--- config.mk ---
export PLATFORM = ihp-sg13g2
export DESIGN_NAME = addsub_sequencer
export DESIGN_NICKNAME = d
export VERILOG_FILES = /design/src/rtl/alu_pkg.sv /design/src/rtl/alu_flags.sv /design/src/rtl/addsub_sequencer.sv
export SDC_FILE = /design/constraint.sdc
export NUM_CORES = 1
export LEC_CHECK = 0
export ABC_AREA = 1
export BUFFER_PORTS_ARGS = -buffer_cell sg13g2_buf_2
export CAP_MARGIN = 10
export CORE_MARGIN = 18
export CORE_UTILIZATION = 54
export DETAILED_ROUTE_END_ITERATION = 7
export GPL_ROUTABILITY_DRIVEN = 0
export GPL_TIMING_DRIVEN = 1
export PLACE_DENSITY = 0.87
export SYNTH_ARGS = -nofsm -noshare
export SYNTH_HDL_FRONTEND = slang
export SYNTH_SLANG_ARGS = --single-unit
--- constraint.sdc ---
create_clock -name clk -period 2.1 [get_ports clk]
set_input_delay 0.21 -clock clk [delete_from_list [all_inputs] [get_ports clk]]
set_output_delay 0.21 -clock clk [all_outputs]
set_load 0.05 [all_outputs]
--- src/rtl/alu_pkg.sv ---
// alu_pkg: shared definitions for the add/subtract command front end and
// any later arithmetic stage that reuses the flag logic.
//   ALU_W          : datapath width (8, matching the external adder)
//   OP_ADD..OP_ACC : 2-bit command op encodings
//   state_t        : sequencer FSM states
package alu_pkg;

  localparam int ALU_W = 8;

  localparam logic [1:0] OP_ADD = 2'b00;
  localparam logic [1:0] OP_SUB = 2'b01;
  localparam logic [1:0] OP_CMP = 2'b10;
  localparam logic [1:0] OP_ACC = 2'b11;

  typedef enum logic [1:0] {
    ST_IDLE = 2'd0,
    ST_EXEC = 2'd1,
    ST_DONE = 2'd2
  } state_t;

endpackage

--- src/rtl/alu_flags.sv ---
// alu_flags: purely combinational status flag generator for an add/subtract
// stage.
// Ports:
//   x, y   in  WIDTH : adder operands as presented to the adder
//   s      in  WIDTH : adder sum
//   cout   in  1     : adder carry-out (meaningful only when adding)
//   mode   in  1     : 1 = subtract (s = x - y), 0 = add
//   z      out 1     : result is zero
//   c      out 1     : carry (add) or unsigned borrow (subtract)
//   n      out 1     : result sign bit
//   v      out 1     : signed overflow
module alu_flags
  import alu_pkg::*;
#(
  parameter int WIDTH = ALU_W
) (
  input  logic [WIDTH-1:0] x,
  input  logic [WIDTH-1:0] y,
  input  logic [WIDTH-1:0] s,
  input  logic             cout,
  input  logic             mode,
  output logic             z,
  output logic             c,
  output logic             n,
  output logic             v
);

  logic w_xs;
  logic w_ys;
  logic w_ss;

  assign w_xs = x[WIDTH-1];
  assign w_ys = y[WIDTH-1];
  assign w_ss = s[WIDTH-1];

  always_comb begin
    z = (s == '0);
    n = w_ss;
    if (mode) begin
      // The adder forces cout low when subtracting, so the borrow is
      // reconstructed from the operand and result sign bits.
      c = (~w_xs & w_ys) | (~(w_xs ^ w_ys) & w_ss);
      v = (w_xs != w_ys) & (w_ss != w_xs);
    end else begin
      c = cout;
      v = (w_xs == w_ys) & (w_ss != w_xs);
    end
  end

endmodule

--- src/rtl/addsub_sequencer.sv ---
// addsub_sequencer: command-driven front end for an external 8-bit
// add/subtract datapath. Accepts one command per valid/ready handshake,
// registers the adder operands, captures the sum one cycle later, derives
// status flags and holds the result until the consumer takes it. Keeps a
// running accumulator updated by ADD, SUB and ACC (not CMP).
// Ports:
//   clk, rst               : clock, asynchronous active-high reset
//   cmd_valid/cmd_ready    : command handshake (ready only in IDLE)
//   cmd_op, cmd_a, cmd_b   : op (ADD/SUB/CMP/ACC) and operands
//   add_x, add_y, add_mode : registered drive to the external adder
//   add_sum, add_cout      : combinational adder result
//   res_valid/res_ready    : result handshake
//   res_data, flag_z/c/n/v : captured sum and status flags
//   acc_out                : current accumulator value
module addsub_sequencer
  import alu_pkg::*;
#(
  parameter int WIDTH = ALU_W
) (
  input  logic             clk,
  input  logic             rst,
  input  logic             cmd_valid,
  output logic             cmd_ready,
  input  logic [1:0]       cmd_op,
  input  logic [WIDTH-1:0] cmd_a,
  input  logic [WIDTH-1:0] cmd_b,
  output logic [WIDTH-1:0] add_x,
  output logic [WIDTH-1:0] add_y,
  output logic             add_mode,
  input  logic [WIDTH-1:0] add_sum,
  input  logic             add_cout,
  output logic             res_valid,
  input  logic             res_ready,
  output logic [WIDTH-1:0] res_data,
  output logic             flag_z,
  output logic             flag_c,
  output logic             flag_n,
  output logic             flag_v,
  output logic [WIDTH-1:0] acc_out
);

  state_t           r_state;
  logic [WIDTH-1:0] r_x;
  logic [WIDTH-1:0] r_y;
  logic             r_mode;
  logic [1:0]       r_op;
  logic [WIDTH-1:0] r_res;
  logic [WIDTH-1:0] r_acc;
  logic             r_z;
  logic             r_c;
  logic             r_n;
  logic             r_v;

  logic w_z;
  logic w_c;
  logic w_n;
  logic w_v;

  // Flags are taken from the registered operands, i.e. exactly what the
  // adder saw, so ACC flags are relative to the old accumulator value.
  alu_flags #(
    .WIDTH(WIDTH)
  ) u_flags (
    .x    (r_x),
    .y    (r_y),
    .s    (add_sum),
    .cout (add_cout),
    .mode (r_mode),
    .z    (w_z),
    .c    (w_c),
    .n    (w_n),
    .v    (w_v)
  );

  always_ff @(posedge clk or posedge rst) begin
    if (rst) begin
      r_state <= ST_IDLE;
      r_x     <= '0;
      r_y     <= '0;
      r_mode  <= 1'b0;
      r_op    <= OP_ADD;
      r_res   <= '0;
      r_acc   <= '0;
      r_z     <= 1'b0;
      r_c     <= 1'b0;
      r_n     <= 1'b0;
      r_v     <= 1'b0;
    end else begin
      case (r_state)
        ST_IDLE: begin
          if (cmd_valid) begin
            r_op <= cmd_op;
            case (cmd_op)
              OP_ADD: begin
                r_x    <= cmd_a;
                r_y    <= cmd_b;
                r_mode <= 1'b0;
              end
              OP_ACC: begin
                r_x    <= r_acc;
                r_y    <= cmd_a;
                r_mode <= 1'b0;
              end
              default: begin  // SUB and CMP
                r_x    <= cmd_a;
                r_y    <= cmd_b;
                r_mode <= 1'b1;
              end
            endcase
            r_state <= ST_EXEC;
          end
        end
        ST_EXEC: begin
          r_res <= add_sum;
          r_z   <= w_z;
          r_c   <= w_c;
          r_n   <= w_n;
          r_v   <= w_v;
          if (r_op != OP_CMP) begin
            r_acc <= add_sum;
          end
          r_state <= ST_DONE;
        end
        ST_DONE: begin
          if (res_ready) begin
            r_state <= ST_IDLE;
          end
        end
        default: r_state <= ST_IDLE;
      endcase
    end
  end

  assign cmd_ready = (r_state == ST_IDLE);
  assign res_valid = (r_state == ST_DONE);
  assign add_x     = r_x;
  assign add_y     = r_y;
  assign add_mode  = r_mode;
  assign res_data  = r_res;
  assign flag_z    = r_z;
  assign flag_c    = r_c;
  assign flag_n    = r_n;
  assign flag_v    = r_v;
  assign acc_out   = r_acc;

endmodule
==> results of run 1 <==
==> where the power goes <==
group	total (µW)	switching (µW)	internal (µW)
Combinational	1300	929	372
Clock	313	156	157
Sequential	1650	142	1510
Total	3270	1230	2040
==> critical path: stages (launching register included) <==
cell	delay [ps]
sg13g2_dfrbpq_1	210
sg13g2_nor2_2	80
sg13g2_nand2_2	120
sg13g2_buf_1	170
sg13g2_buf_1	170
sg13g2_nor2_1	90
sg13g2_a22oi_1	60
==> stage by stage <==
step | util, % | total power [µW] | worst slack, ps | std cells | hold WS, ps
6_report | 70.0 | 3270 | 1080 | 302 | 168
4_1_cts | 70.0 | 3290 | 1060 | 302 | 165
3_5_place_dp | 67.8 | 2980 | 1010 | 293 | 286
2_1_floorplan | - | 2590 | 986 | 216 | 269
3_3_place_gp | 67.8 | 2940 | 1060 | 293 | 280
5_1_grt | 70.0 | 3430 | 988 | 302 | 150
==> layout by cell type, fill, tap and decap left out <==
| master | Yosys | layout |
|---|---|---|
| sg13g2_buf_2 | 3 | 69 |
| sg13g2_nand2_1 | 47 | 47 |
| sg13g2_dfrbpq_1 | 40 | 40 |
| sg13g2_inv_1 | 30 | 30 |
| sg13g2_buf_1 | 5 | 20 |
| sg13g2_nor2_1 | 19 | 19 |
| sg13g2_o21ai_1 | 18 | 18 |
| sg13g2_nor2b_1 | 16 | 16 |
| sg13g2_a22oi_1 | 16 | 16 |
| sg13g2_buf_4 | 3 | 9 |
| sg13g2_a21oi_1 | 5 | 5 |
| sg13g2_nand2_2 | 2 | 2 |
| sg13g2_inv_2 | 2 | 2 |
| sg13g2_nand3_1 | 2 | 2 |
| sg13g2_nand2b_1 | 2 | 2 |
| sg13g2_nor2_2 | 1 | 1 |
| sg13g2_xor2_1 | 1 | 1 |
| sg13g2_xnor2_1 | 1 | 1 |
| sg13g2_nor4_1 | 1 | 1 |
| sg13g2_nor3_1 | 1 | 1 |
==> cells by family after synthesis <==
logic type | count (synthesis) | share of synthesized area, %
buffers and inverters | 44 | 9.09
xor gates and xnor gates | 2 | 0.856
DFF | 40 | 57.8
AOI/OAI and AO/OA | 39 | 11.3
and+or+nand+nor | 91 | 21.0
==> how the worst min path moves through the flow <==
stage	endpoint
CTS	add_y[2]
global route	add_y[5]
global placement	res_data[4]
detailed placement	res_data[4]
floorplan	r_op[0]
finish	add_y[7]
==> flip-flops by register name (all words and copies together), names as in the netlist, 2 cells and up <==
| register | cells |
|---|---|
| acc_out | 8 |
| add_x | 8 |
| add_y | 8 |
| r_op | 2 |
| r_state | 2 |
| res_data | 8 |
==> per-layer routing <==
metal	track usage [%]	share of wire, %	vias to the layer above
Metal1	-	-	882
Metal2	18.4	54	704
Metal3	10.8	45	18
Metal4	0	1.0	2
Metal5	0	0.24	-
==> layout make-up <==
cell class | instances | area share (%)
clock buffers | 9 | 3.14
inverters | 32 | 4.27
multi-input cells | 132 | 27.0
flip-flops and latches | 40 | 47.1
repair buffers | 89 | 18.5
==> tab_implementation.tex, run 1 <==
\begin{tabular}{lr}
\hline
Metric & Value \\
\hline
\multicolumn{2}{l}{\textbf{Synthesis}} \\
\quad Commonest cells in the netlist & 47 x sg13g2\_nand2\_1, 40 x sg13g2\_dfrbpq\_1, 30 x sg13g2\_inv\_1, 19 x sg13g2\_nor2\_1, 18 x sg13g2\_o21ai\_1 \\
\quad Area share of the largest cell type after synthesis & 57.8\% \\
\quad Number of standard cells after synthesis & 216 \\
\quad Sequential fraction of the synthesis area & $\sim$58\% \\
\quad Post-Synthesis Mean Instance Area & between 15 and 20 µm² \\
\quad Cell accounting for the most synthesized area & sg13g2\_dfrbpq\_1 \\
\quad Main area contributors after synthesis & sg13g2\_dfrbpq\_1 58\%, sg13g2\_nand2\_1 10\%, sg13g2\_a22oi\_1 5.1\%, sg13g2\_inv\_1 4.8\%, sg13g2\_o21ai\_1 4.8\% \\
\quad Total standard cell area after synthesis & 3390 µm² \\
\quad Yosys warnings & 1 \\
\quad Most common flop cell mapped by yosys & sg13g2\_dfrbpq\_1 \\
\quad Synth Net Count & $\sim$250 \\
\quad Most used standard cell by instance count after synthesis & sg13g2\_nand2\_1 \\
\quad Flop and latch count out of synthesis & 40 \\
\quad Netlist cell types & 21 \\
\multicolumn{2}{l}{\textbf{Setup path}} \\
\quad Critical Path End Type & register \\
\quad Required time reported for the critical path endpoint & $\sim$2200 ps \\
\quad Endpoint arrival time on the critical path & 1120 ps \\
\quad Maximum fanout encountered on the critical timing path & 8 \\
\quad Type of the setup path with the least slack & reg -> reg \\
\quad Reg-to-Reg Start & r\_state[0] \\
\quad Startpoint of the worst setup timing path & r\_state[0] \\
\quad Worst R2R Path Depth & 6 \\
\quad CP endpoint & add\_x[4] \\
\quad Reg2Reg Setup Slack & $\sim$1100 ps \\
\quad Launching element type of the critical path & register \\
\quad Endpoint of the worst register-to-register path & add\_x[4] \\
\multicolumn{2}{l}{\textbf{Floorplanning}} \\
\quad Initial core utilization & a little under three fifths \\
\quad Floorplan die area & approximately 13000 µm² \\
\quad Die width & about 120 µm \\
\quad Core Box Area & 5950 µm² \\
\quad Rows & 20 \\
\quad Chip Height & around 120 µm \\
\quad Count of inserted tapcells & 0 \\
\quad Number of placed I/O pins & 70 \\
\multicolumn{2}{l}{\textbf{Clock tree}} \\
\quad Root Buffer Master & sg13g2\_buf\_4 \\
\quad Setup repair bufs after CTS & 0 \\
\quad Clock tree from TritonCTS & done \\
\quad Skew-Pair Late Insertion Delay & around 220 ps \\
\quad CTS Sinks & 40 \\
\quad Depth of the CTS H-tree & 3 \\
\quad Buffer levels on the longest clock path & 2 \\
\quad Clk slew on worst S/H paths & 40 ps \\
\quad Hold buffer count at cts & 0 \\
\quad Resized Gates After CTS & 0 \\
\quad TritonCTS buffer count & 9 \\
\multicolumn{2}{l}{\textbf{Drt}} \\
\quad \# DRC & 0 \\
\quad DR vias & 1606 \\
\quad Detailed-route vias per instance & between 5 and 6 \\
\quad Routed wl Metal3 & approximately 3.0 mm \\
\quad Metal4 Wirelength & between 60 and 70 µm \\
\quad Routed length on Metal2 & approximately 3.6 mm \\
\quad WL per Instance & $\sim$22 µm \\
\quad Number of violations reported at the end of detailed-routing iteration 0 & 68 \\
\quad Drt total wl & $\sim$6.6 mm \\
\quad Iteration count of the initial detailed-routing pass & 5 \\
\quad Detail Route Antenna Nets & 0 \\
\multicolumn{2}{l}{\textbf{Final layout}} \\
\quad Final instance area & $\sim$4200 µm² \\
\quad Share of post-route cells with drive strength above 1 & between 20\% and 30\% \\
\quad Fill cells & approximately 320 \\
\quad Multi-input logic area & 1120 µm² \\
\quad Synthesis-to-layout area growth & 22.7\% \\
\quad Sequential Area & $\sim$2000 µm² \\
\quad Antenna Cells & 0 \\
\quad Layout net count & 335 \\
\multicolumn{2}{l}{\textbf{Timing}} \\
\quad Period utilization & roughly 49\% \\
\quad Number of endpoints with negative hold slack in the final report & 0 \\
\quad Clk\_skew & 3.99 ps \\
\quad Final Max Slew Viols & 0 \\
\quad Achievable Freq & 0.976 GHz \\
\quad Max-slew headroom & between 90\% and 100\% \\
\quad Pins over their fanout limit & 0 \\
\quad Final setup violating endpoints & 0 \\
\quad Post-route setup TNS & 0 ps \\
\quad Clock period minus final worst setup slack & $\sim$1000 ps \\
\quad Worst slew pin tran & around 220 ps \\
\quad Unrepaired setup endpoints after global routing & no \\
\multicolumn{2}{l}{\textbf{Power and ir drop}} \\
\quad Leakage power & 0.132 µW \\
\quad Maximum ir drop on the vdd rail & around 16 mV \\
\quad Total power divided by cell area & about 780 nW/µm² \\
\multicolumn{2}{l}{\textbf{Global routing}} \\
\quad Wire length of the first global-routing pass & 10.5 mm \\
\quad Number of antenna violations at the first check in global routing & 0 \\
\quad Vias in the first global route & around 1700 \\
\quad Remaining Overflow, GRT & 0 \\
\quad Maximum number of pins on one net before global-route repair & 9 \\
\quad Total global-route track usage & 7.07\% \\
\multicolumn{2}{l}{\textbf{Flow run}} \\
\quad \# Max-Cap Violations & 0 \\
\multicolumn{2}{l}{\textbf{Min path}} \\
\quad Hold Path Class & in -> reg \\
\quad Number of cells on the worst hold path & 3 \\
\quad Hold path startpoint & cmd\_a[7] \\
\multicolumn{2}{l}{\textbf{Placed design}} \\
\quad Cell area after placement & between 4000 and 5000 µm² \\
\quad Sum of net half-perimeters after detailed placement & 5.47 mm \\
\quad IO Port Bufs & 69 \\
\multicolumn{2}{l}{\textbf{Run status}} \\
\quad Run status & finished, final reports clean \\
\hline
\end{tabular}
No activity file was read; power rests on OpenSTA's default activity.
==> inputs of run 2 (changes only) <==
CORE_UTILIZATION = 51   (was 54)
PLACE_DENSITY = 0.83   (was 0.87)
clock period = 1 ns   (was 2.1 ns; I/O delays follow)
==> run 2 against run 1 <==
Die area grew 4.0%. Sequential share of layout area shrank 0.81 points. Clock skew is essentially flat. Global-route usage grew 0.29 points. Final area grew 1.7%. Clock power grew 110%. Largest cell class unchanged. Largest power group unchanged.
==> tab_implementation.tex, run 2 (synthesis results as in run 1) <==
\begin{tabular}{lr}
\hline
Metric & Value \\
\hline
\multicolumn{2}{l}{\textbf{Drt}} \\
\quad Detailed-route vias per instance & 5.30 (-0.43\%) \\
\quad Detail Route Antenna Nets & 0 (unchanged) \\
\quad Iteration count of the initial detailed-routing pass & 4 (-1) \\
\quad WL per Instance & 23.0 µm (+4.6\%) \\
\quad Number of violations reported at the end of detailed-routing iteration 0 & 61 (-10\%) \\
\quad \# DRC & 0 (unchanged) \\
\quad DR vias & 1615 (+0.56\%) \\
\quad Drt total wl & 7.01 mm (+5.7\%) \\
\multicolumn{2}{l}{\textbf{Power and ir drop}} \\
\quad Maximum ir drop on the vdd rail & 15.0 mV (-8.1\%) \\
\quad Total power divided by cell area & 1630 nW/µm² (+110\%) \\
\quad Leakage power & 0.162 µW (+23\%) \\
\quad Total Power & 6910 µW (+110\%) \\
\multicolumn{2}{l}{\textbf{Final layout}} \\
\quad Final instance area & 4240 µm² (+1.7\%) \\
\quad Synthesis-to-layout area growth & 24.9\% \\
\quad Share of post-route cells with drive strength above 1 & 28.5\% (+1.0 points) \\
\quad Fill cells & 334 (+5.0\%) \\
\quad Multi-input logic area & 1120 µm² (unchanged) \\
\quad Most common library cell in the layout ignoring fill and taps & sg13g2\_buf\_2 \\
\quad Antenna Cells & 0 (unchanged) \\
\quad Commonest cells after routing, fill and taps aside & 69 x sg13g2\_buf\_2, 47 x sg13g2\_nand2\_1, 40 x sg13g2\_dfrbpq\_1 \\
\quad Sequential Area & 1960 µm² (unchanged) \\
\quad Layout net count & 338 (+0.90\%) \\
\multicolumn{2}{l}{\textbf{Setup path}} \\
\quad Worst R2R Path Depth & 5 (-1) \\
\quad Count of cell instances traversed by the critical path & 5 (-1) \\
\quad Cell family with most CP delay & simple AND/OR/NAND/NOR gates \\
\quad Launching element type of the critical path & register \\
\quad Type of the setup path with the least slack & reg -> reg \\
\quad Endpoint arrival time on the critical path & 980 ps (-140 ps) \\
\quad Worst path buffer plus inverter count & 1 (-1) \\
\quad Maximum fanout encountered on the critical timing path & 8 (unchanged) \\
\quad Critical Path End Type & register \\
\quad Required time reported for the critical path endpoint & 1100 ps (-1090 ps) \\
\quad Worst path slowest cell & sg13g2\_dfrbpq\_1 \\
\quad Cell-by-cell listing of the critical path & nor2\_2 -> nand2\_2 -> buf\_1 -> a21oi\_1 -> a21oi\_1 \\
\quad Most repeated library cell on the critical path & sg13g2\_a21oi\_1 \\
\quad Critical Path Max Stage Delay & 210 ps (about the same) \\
\multicolumn{2}{l}{\textbf{Placed design}} \\
\quad Pre-CTS setup slack & 128 ps (-884 ps) \\
\quad Sum of net half-perimeters after detailed placement & 5.78 mm (+5.7\%) \\
\quad Cell area after placement & 4110 µm² (+1.8\%) \\
\quad IO Port Bufs & 69 (unchanged) \\
\multicolumn{2}{l}{\textbf{Timing}} \\
\quad Clk\_skew & 4.26 ps (+0.267 ps) \\
\quad Pins over their fanout limit & 0 (unchanged) \\
\quad Worst slew pin tran & 249 ps (+25.2 ps) \\
\quad Max-slew headroom & 90.1\% (-1.0 points) \\
\quad Post-layout worst setup margin & 118 ps (-957 ps) \\
\quad Unrepaired setup endpoints after global routing & no \\
\quad Final setup violating endpoints & 0 (unchanged) \\
\quad Period utilization & 88.2\% (+39 points) \\
\quad Achievable Freq & 1.13 GHz (+16\%) \\
\quad Post-route setup TNS & 0 ps (unchanged) \\
\quad Clock period minus final worst setup slack & 882 ps (-143 ps) \\
\quad Final Max Slew Viols & 0 (unchanged) \\
\quad Number of endpoints with negative hold slack in the final report & 0 (unchanged) \\
\multicolumn{2}{l}{\textbf{Min path}} \\
\quad Number of cells on the worst hold path & 3 (unchanged) \\
\quad Hold Path Class & in -> reg \\
\multicolumn{2}{l}{\textbf{Clock tree}} \\
\quad Depth of the CTS H-tree & 3 (unchanged) \\
\quad Skew-Pair Late Insertion Delay & 220 ps (about the same) \\
\quad TritonCTS buffer count & 9 (unchanged) \\
\quad Hold buffer count at cts & 0 (unchanged) \\
\quad Root Buffer Master & sg13g2\_buf\_4 \\
\quad Buffer levels on the longest clock path & 2 (unchanged) \\
\quad Clk slew on worst S/H paths & 40 ps (about the same) \\
\quad Setup repair bufs after CTS & 0 (unchanged) \\
\quad Resized Gates After CTS & 0 (unchanged) \\
\quad Clock tree from TritonCTS & done \\
\quad CTS Sinks & 40 (unchanged) \\
\multicolumn{2}{l}{\textbf{Flow run}} \\
\quad \# Max-Cap Violations & 0 (unchanged) \\
\multicolumn{2}{l}{\textbf{Floorplanning}} \\
\quad Count of inserted tapcells & 0 (unchanged) \\
\quad Rows & 21 (+5.0\%) \\
\quad Die width & 118 µm (+2.0\%) \\
\quad Core Box Area & 6440 µm² (+8.2\%) \\
\quad Number of placed I/O pins & 70 (unchanged) \\
\quad Initial core utilization & 52.7\% (-4.3 points) \\
\quad Chip Height & 118 µm (+2.0\%) \\
\quad Floorplan die area & 13800 µm² (+4.0\%) \\
\multicolumn{2}{l}{\textbf{Global routing}} \\
\quad Wire length of the first global-routing pass & 11.1 mm (+5.6\%) \\
\quad Remaining Overflow, GRT & 0 (unchanged) \\
\quad Number of antenna violations at the first check in global routing & 0 (unchanged) \\
\quad Maximum number of pins on one net before global-route repair & 9 (unchanged) \\
\quad Vias in the first global route & 1738 (+5.0\%) \\
\quad Total global-route track usage & 7.35\% (+0.29 points) \\
\multicolumn{2}{l}{\textbf{Run status}} \\
\quad Run status & finished, final reports clean \\
\hline
\end{tabular}
-- run 2: through the flow --
step	hold WS [ps]	cells	utilization (%)
2_1_floorplan	208	216	-
3_3_place_gp	277	296	63.8
3_5_place_dp	285	296	63.8
4_1_cts	49.3	305	65.8
6_report	61.5	305	65.8
5_1_grt	46.6	305	65.8
-- run 2: layout make-up --
class	count	share of cell area (%)
Sequential cell	40	46.3
Multi-Input combinational cell	132	26.6
Timing Repair Buffer	92	19.9
Inverter	32	4.24
Clock buffer	9	3.08
-- run 2: worst paths after layout --
check / start / end / slack [ps]
setup / recovery: r_state[0] / add_mode / 120
setup reg to reg: r_state[0] / add_mode / 120
hold / removal: cmd_a[7] / add_y[7] / 60
hold reg to reg: res_data[2] / res_data[2] / 290
max in group asynchronous: rst / add_y[0] / 540
min in group asynchronous: rst / acc_out[7] / 140
-- run 2: worst register-to-register path: stages (launching register included) --
cell and delay [ps]:
sg13g2_dfrbpq_1 210, sg13g2_nor2_2 90, sg13g2_nand2_2 130, sg13g2_buf_1 170
sg13g2_a21oi_1 110, sg13g2_a21oi_1 50
-- run 2: power breakdown --
group / internal, µW / total (µW) / switching, µW
registers: 3170 / 3480 / 304
logic: 797 / 2760 / 1970
clock network: 330 / 670 / 340
total: 4300 / 6910 / 2610
-- run 2: layer usage --
metal	GRT usage, %	wire length [µm]
Metal2	18.4	3730
Metal3	11.5	3080
Metal4	0.484	200
Metal5	0	0
==> inputs of run 3 (changes only) <==
BUFFER_PORTS_ARGS = -buffer_cell sg13g2_buf_4   (was -buffer_cell sg13g2_buf_2)
GPL_TIMING_DRIVEN = not set   (was 1)
==> run 3 against run 2 <==
Worst setup slack worse by 4.6 ps. Core utilization increased by 6.0 points. Register-to-register slack hardly changed. Clock power about the same. Sequential power is essentially flat. Die area stayed put. Hold slack got worse by 5.7 ps. Final cell count rose by 0.98%. First-iteration DRC count grew 44%. Largest power group unchanged. Highest routed layer unchanged.
==> tab_implementation.tex, run 3 (synthesis results as in run 1) <==
\begin{tabular}{lr}
\hline
Metric & Value \\
\hline
\multicolumn{2}{l}{\textbf{Floorplanning}} \\
\quad Core Box Area & 6440 µm² (unchanged) \\
\quad Number of placed I/O pins & 70 (unchanged) \\
\quad Chip Height & 118 µm (unchanged) \\
\quad Floorplan die area & 13800 µm² (unchanged) \\
\quad Rows & 21 (unchanged) \\
\quad Count of inserted tapcells & 0 (unchanged) \\
\quad Initial core utilization & 52.7\% (unchanged) \\
\quad Die width & 118 µm (unchanged) \\
\multicolumn{2}{l}{\textbf{Setup path}} \\
\quad Type of the setup path with the least slack & reg -> reg \\
\quad Worst path buffer plus inverter count & 2 (+1) \\
\quad Cell family with most CP delay & simple AND/OR/NAND/NOR gates \\
\quad Critical Path Max Stage Delay & 210 ps (about the same) \\
\quad Worst path slowest cell & sg13g2\_dfrbpq\_1 \\
\quad Maximum fanout encountered on the critical timing path & 7 (-1) \\
\quad Endpoint arrival time on the critical path & 990 ps (about the same) \\
\quad Required time reported for the critical path endpoint & 1100 ps (about the same) \\
\quad Launching element type of the critical path & register \\
\quad Cell-by-cell listing of the critical path & nor2\_2 -> nand2\_2 -> buf\_8 -> buf\_2 -> nor2\_1 -> a22oi\_1 \\
\quad Critical Path End Type & register \\
\multicolumn{2}{l}{\textbf{Clock tree}} \\
\quad Root Buffer Master & sg13g2\_buf\_4 \\
\quad Buffer levels on the longest clock path & 2 (unchanged) \\
\quad Depth of the CTS H-tree & 3 (unchanged) \\
\quad Clk slew on worst S/H paths & 40 ps (about the same) \\
\quad CTS Sinks & 40 (unchanged) \\
\quad Clock tree from TritonCTS & done \\
\quad Resized Gates After CTS & 0 (unchanged) \\
\quad Skew-Pair Late Insertion Delay & 220 ps (about the same) \\
\quad TritonCTS buffer count & 9 (unchanged) \\
\multicolumn{2}{l}{\textbf{Timing}} \\
\quad Clock period minus final worst setup slack & 887 ps (+4.55 ps) \\
\quad Final Max Slew Viols & 0 (unchanged) \\
\quad Post-route setup TNS & 0 ps (unchanged) \\
\quad Number of endpoints with negative hold slack in the final report & 0 (unchanged) \\
\quad Period utilization & 88.7\% (+0.46 points) \\
\quad Max-slew headroom & 91.9\% (+1.8 points) \\
\quad Achievable Freq & 1.13 GHz (-0.51\%) \\
\quad Worst slew pin tran & 204 ps (-45.8 ps) \\
\quad Final setup violating endpoints & 0 (unchanged) \\
\quad Clk\_skew & 4.74 ps (+0.479 ps) \\
\quad Pins over their fanout limit & 0 (unchanged) \\
\quad Unrepaired setup endpoints after global routing & no \\
\multicolumn{2}{l}{\textbf{Power and ir drop}} \\
\quad Comb power frac & 42.8\% (+2.8 points) \\
\quad Total power divided by cell area & 1580 nW/µm² (-3.3\%) \\
\quad Clock share of power & 9.2\% (-0.5 points) \\
\quad Maximum ir drop on the vdd rail & 20.7 mV (+37\%) \\
\quad Sequential fraction of design power & 48.0\% (-2.3 points) \\
\quad Internal power summed over all cells & 4670 µW (+8.6\%) \\
\quad Switching power as a share of total power & 35.9\% (-1.8 points) \\
\quad Leakage power & 0.146 µW (-9.9\%) \\
\quad Reported net switching power & 2620 µW (+0.32\%) \\
\multicolumn{2}{l}{\textbf{Final layout}} \\
\quad Final core utilization & 71.8\% (+6.0 points) \\
\quad Final instance area & 4620 µm² (+9.1\%) \\
\quad Share of post-route cells with drive strength above 1 & 29.2\% (+0.70 points) \\
\quad Most common library cell in the layout ignoring fill and taps & sg13g2\_buf\_4 \\
\quad Layout net count & 341 (+0.89\%) \\
\quad Fill cells & 315 (-5.7\%) \\
\quad Antenna Cells & 0 (unchanged) \\
\quad Sequential Area & 1960 µm² (unchanged) \\
\quad Synthesis-to-layout area growth & 36.2\% \\
\quad Commonest cells after routing, fill and taps aside & 80 x sg13g2\_buf\_4, 47 x sg13g2\_nand2\_1, 40 x sg13g2\_dfrbpq\_1 \\
\quad Multi-input logic area & 1120 µm² (unchanged) \\
\multicolumn{2}{l}{\textbf{Drt}} \\
\quad Detail Route Antenna Nets & 0 (unchanged) \\
\quad Detailed-route vias per instance & 5.18 (-2.1\%) \\
\quad WL per Instance & 21.8 µm (-5.0\%) \\
\quad \# DRC & 0 (unchanged) \\
\quad Metal4 Wirelength & 119 µm (-41\%) \\
\quad Iteration count of the initial detailed-routing pass & 4 (unchanged) \\
\quad Drt total wl & 6.73 mm (-4.1\%) \\
\quad Routed length on Metal2 & 3.62 mm (-3.0\%) \\
\quad Routed wl Metal3 & 2.99 mm (-3.1\%) \\
\quad Number of violations reported at the end of detailed-routing iteration 0 & 88 (+44\%) \\
\quad DR vias & 1596 (-1.2\%) \\
\multicolumn{2}{l}{\textbf{Min path}} \\
\quad Hold Path Class & in -> reg \\
\multicolumn{2}{l}{\textbf{Global routing}} \\
\quad Wire length of the first global-routing pass & 10.7 mm (-3.5\%) \\
\quad Total global-route track usage & 7.03\% (-0.33 points) \\
\quad Vias in the first global route & 1727 (-0.63\%) \\
\quad Remaining Overflow, GRT & 0 (unchanged) \\
\quad Number of antenna violations at the first check in global routing & 0 (unchanged) \\
\quad Maximum number of pins on one net before global-route repair & 9 (unchanged) \\
\multicolumn{2}{l}{\textbf{Placed design}} \\
\quad Cell area after placement & 4480 µm² (+9.0\%) \\
\quad IO Port Bufs & 69 (unchanged) \\
\quad Sum of net half-perimeters after detailed placement & 5.47 mm (-5.4\%) \\
\multicolumn{2}{l}{\textbf{Run status}} \\
\quad Run status & finished, final reports clean \\
\multicolumn{2}{l}{\textbf{Flow run}} \\
\quad \# Max-Cap Violations & 0 (unchanged) \\
\hline
\end{tabular}
-- run 3: worst paths after layout --
check / start / endpoint / slack, ps / depth (start not counted)
max in group asynchronous: rst / acc_out[2] / 560 / 4
max reg2reg: r_state[0] / add_y[2] / 110 / 6
max: r_state[0] / add_y[2] / 110 / 6
min in group asynchronous: rst / res_data[5] / 270 / 3
min: cmd_a[0] / add_y[0] / 60 / 3
min reg2reg: res_data[5] / res_data[5] / 300 / 2
-- run 3: power by group through the flow --
stage,Sequential [µW],Combinational [µW],Clock (µW)
floorplan,4530,900,0
global placement,3520,3080,0
detailed placement,3530,3130,0
CTS,3510,3150,691
global route,3570,3330,745
finish,3500,3120,672
-- run 3: layer usage --
| layer | vias to the layer above | global-route usage, % | part of all wire, % |
|---|---|---|---|
| Metal4 | 0 | 0 | 1.8 |
| Metal2 | 688 | 18.4 | 54 |
| Metal1 | 895 | - | - |
| Metal5 | - | 0 | 0 |
| Metal3 | 13 | 10.7 | 44 |
-- run 3: worst reg2reg max path, stage delays in order (launching register included) --
cell             delay (ps)
sg13g2_dfrbpq_1         210
sg13g2_nor2_2            90
sg13g2_nand2_2          130
sg13g2_buf_8            120
sg13g2_buf_2            100
sg13g2_nor2_1            70
sg13g2_a22oi_1           60
-- run 3: area by class of cell --
cell class	instances	share of cell area, %
multi-input combinational	132	24.3
inverter	32	3.89
sequential	40	42.4
timing repair buffer	95	26.5
clock buffer	9	2.83
-- run 3: what timing repair did --
| action | in CTS | in global routing |
|---|---|---|
| setup buffers | 0 | 2 |
| hold buffers | 0 | 0 |
| endpoints found under the hold margin | 0 | 0 |
| endpoints found under the setup margin | 0 | 4 |
-- run 3: metrics by stage --
| step | worst slack, ps | cells | total power (µW) | hold slack [ps] |
|---|---|---|---|---|
| floorplan | 114 | 216 | 5430 | 208 |
| global placement | 133 | 297 | 6610 | 278 |
| detailed placement | 101 | 297 | 6660 | 283 |
| CTS | 76.8 | 306 | 7350 | 41.6 |
| global route | 26.7 | 308 | 7650 | 33.2 |
| finish | 113 | 308 | 7290 | 55.8 |
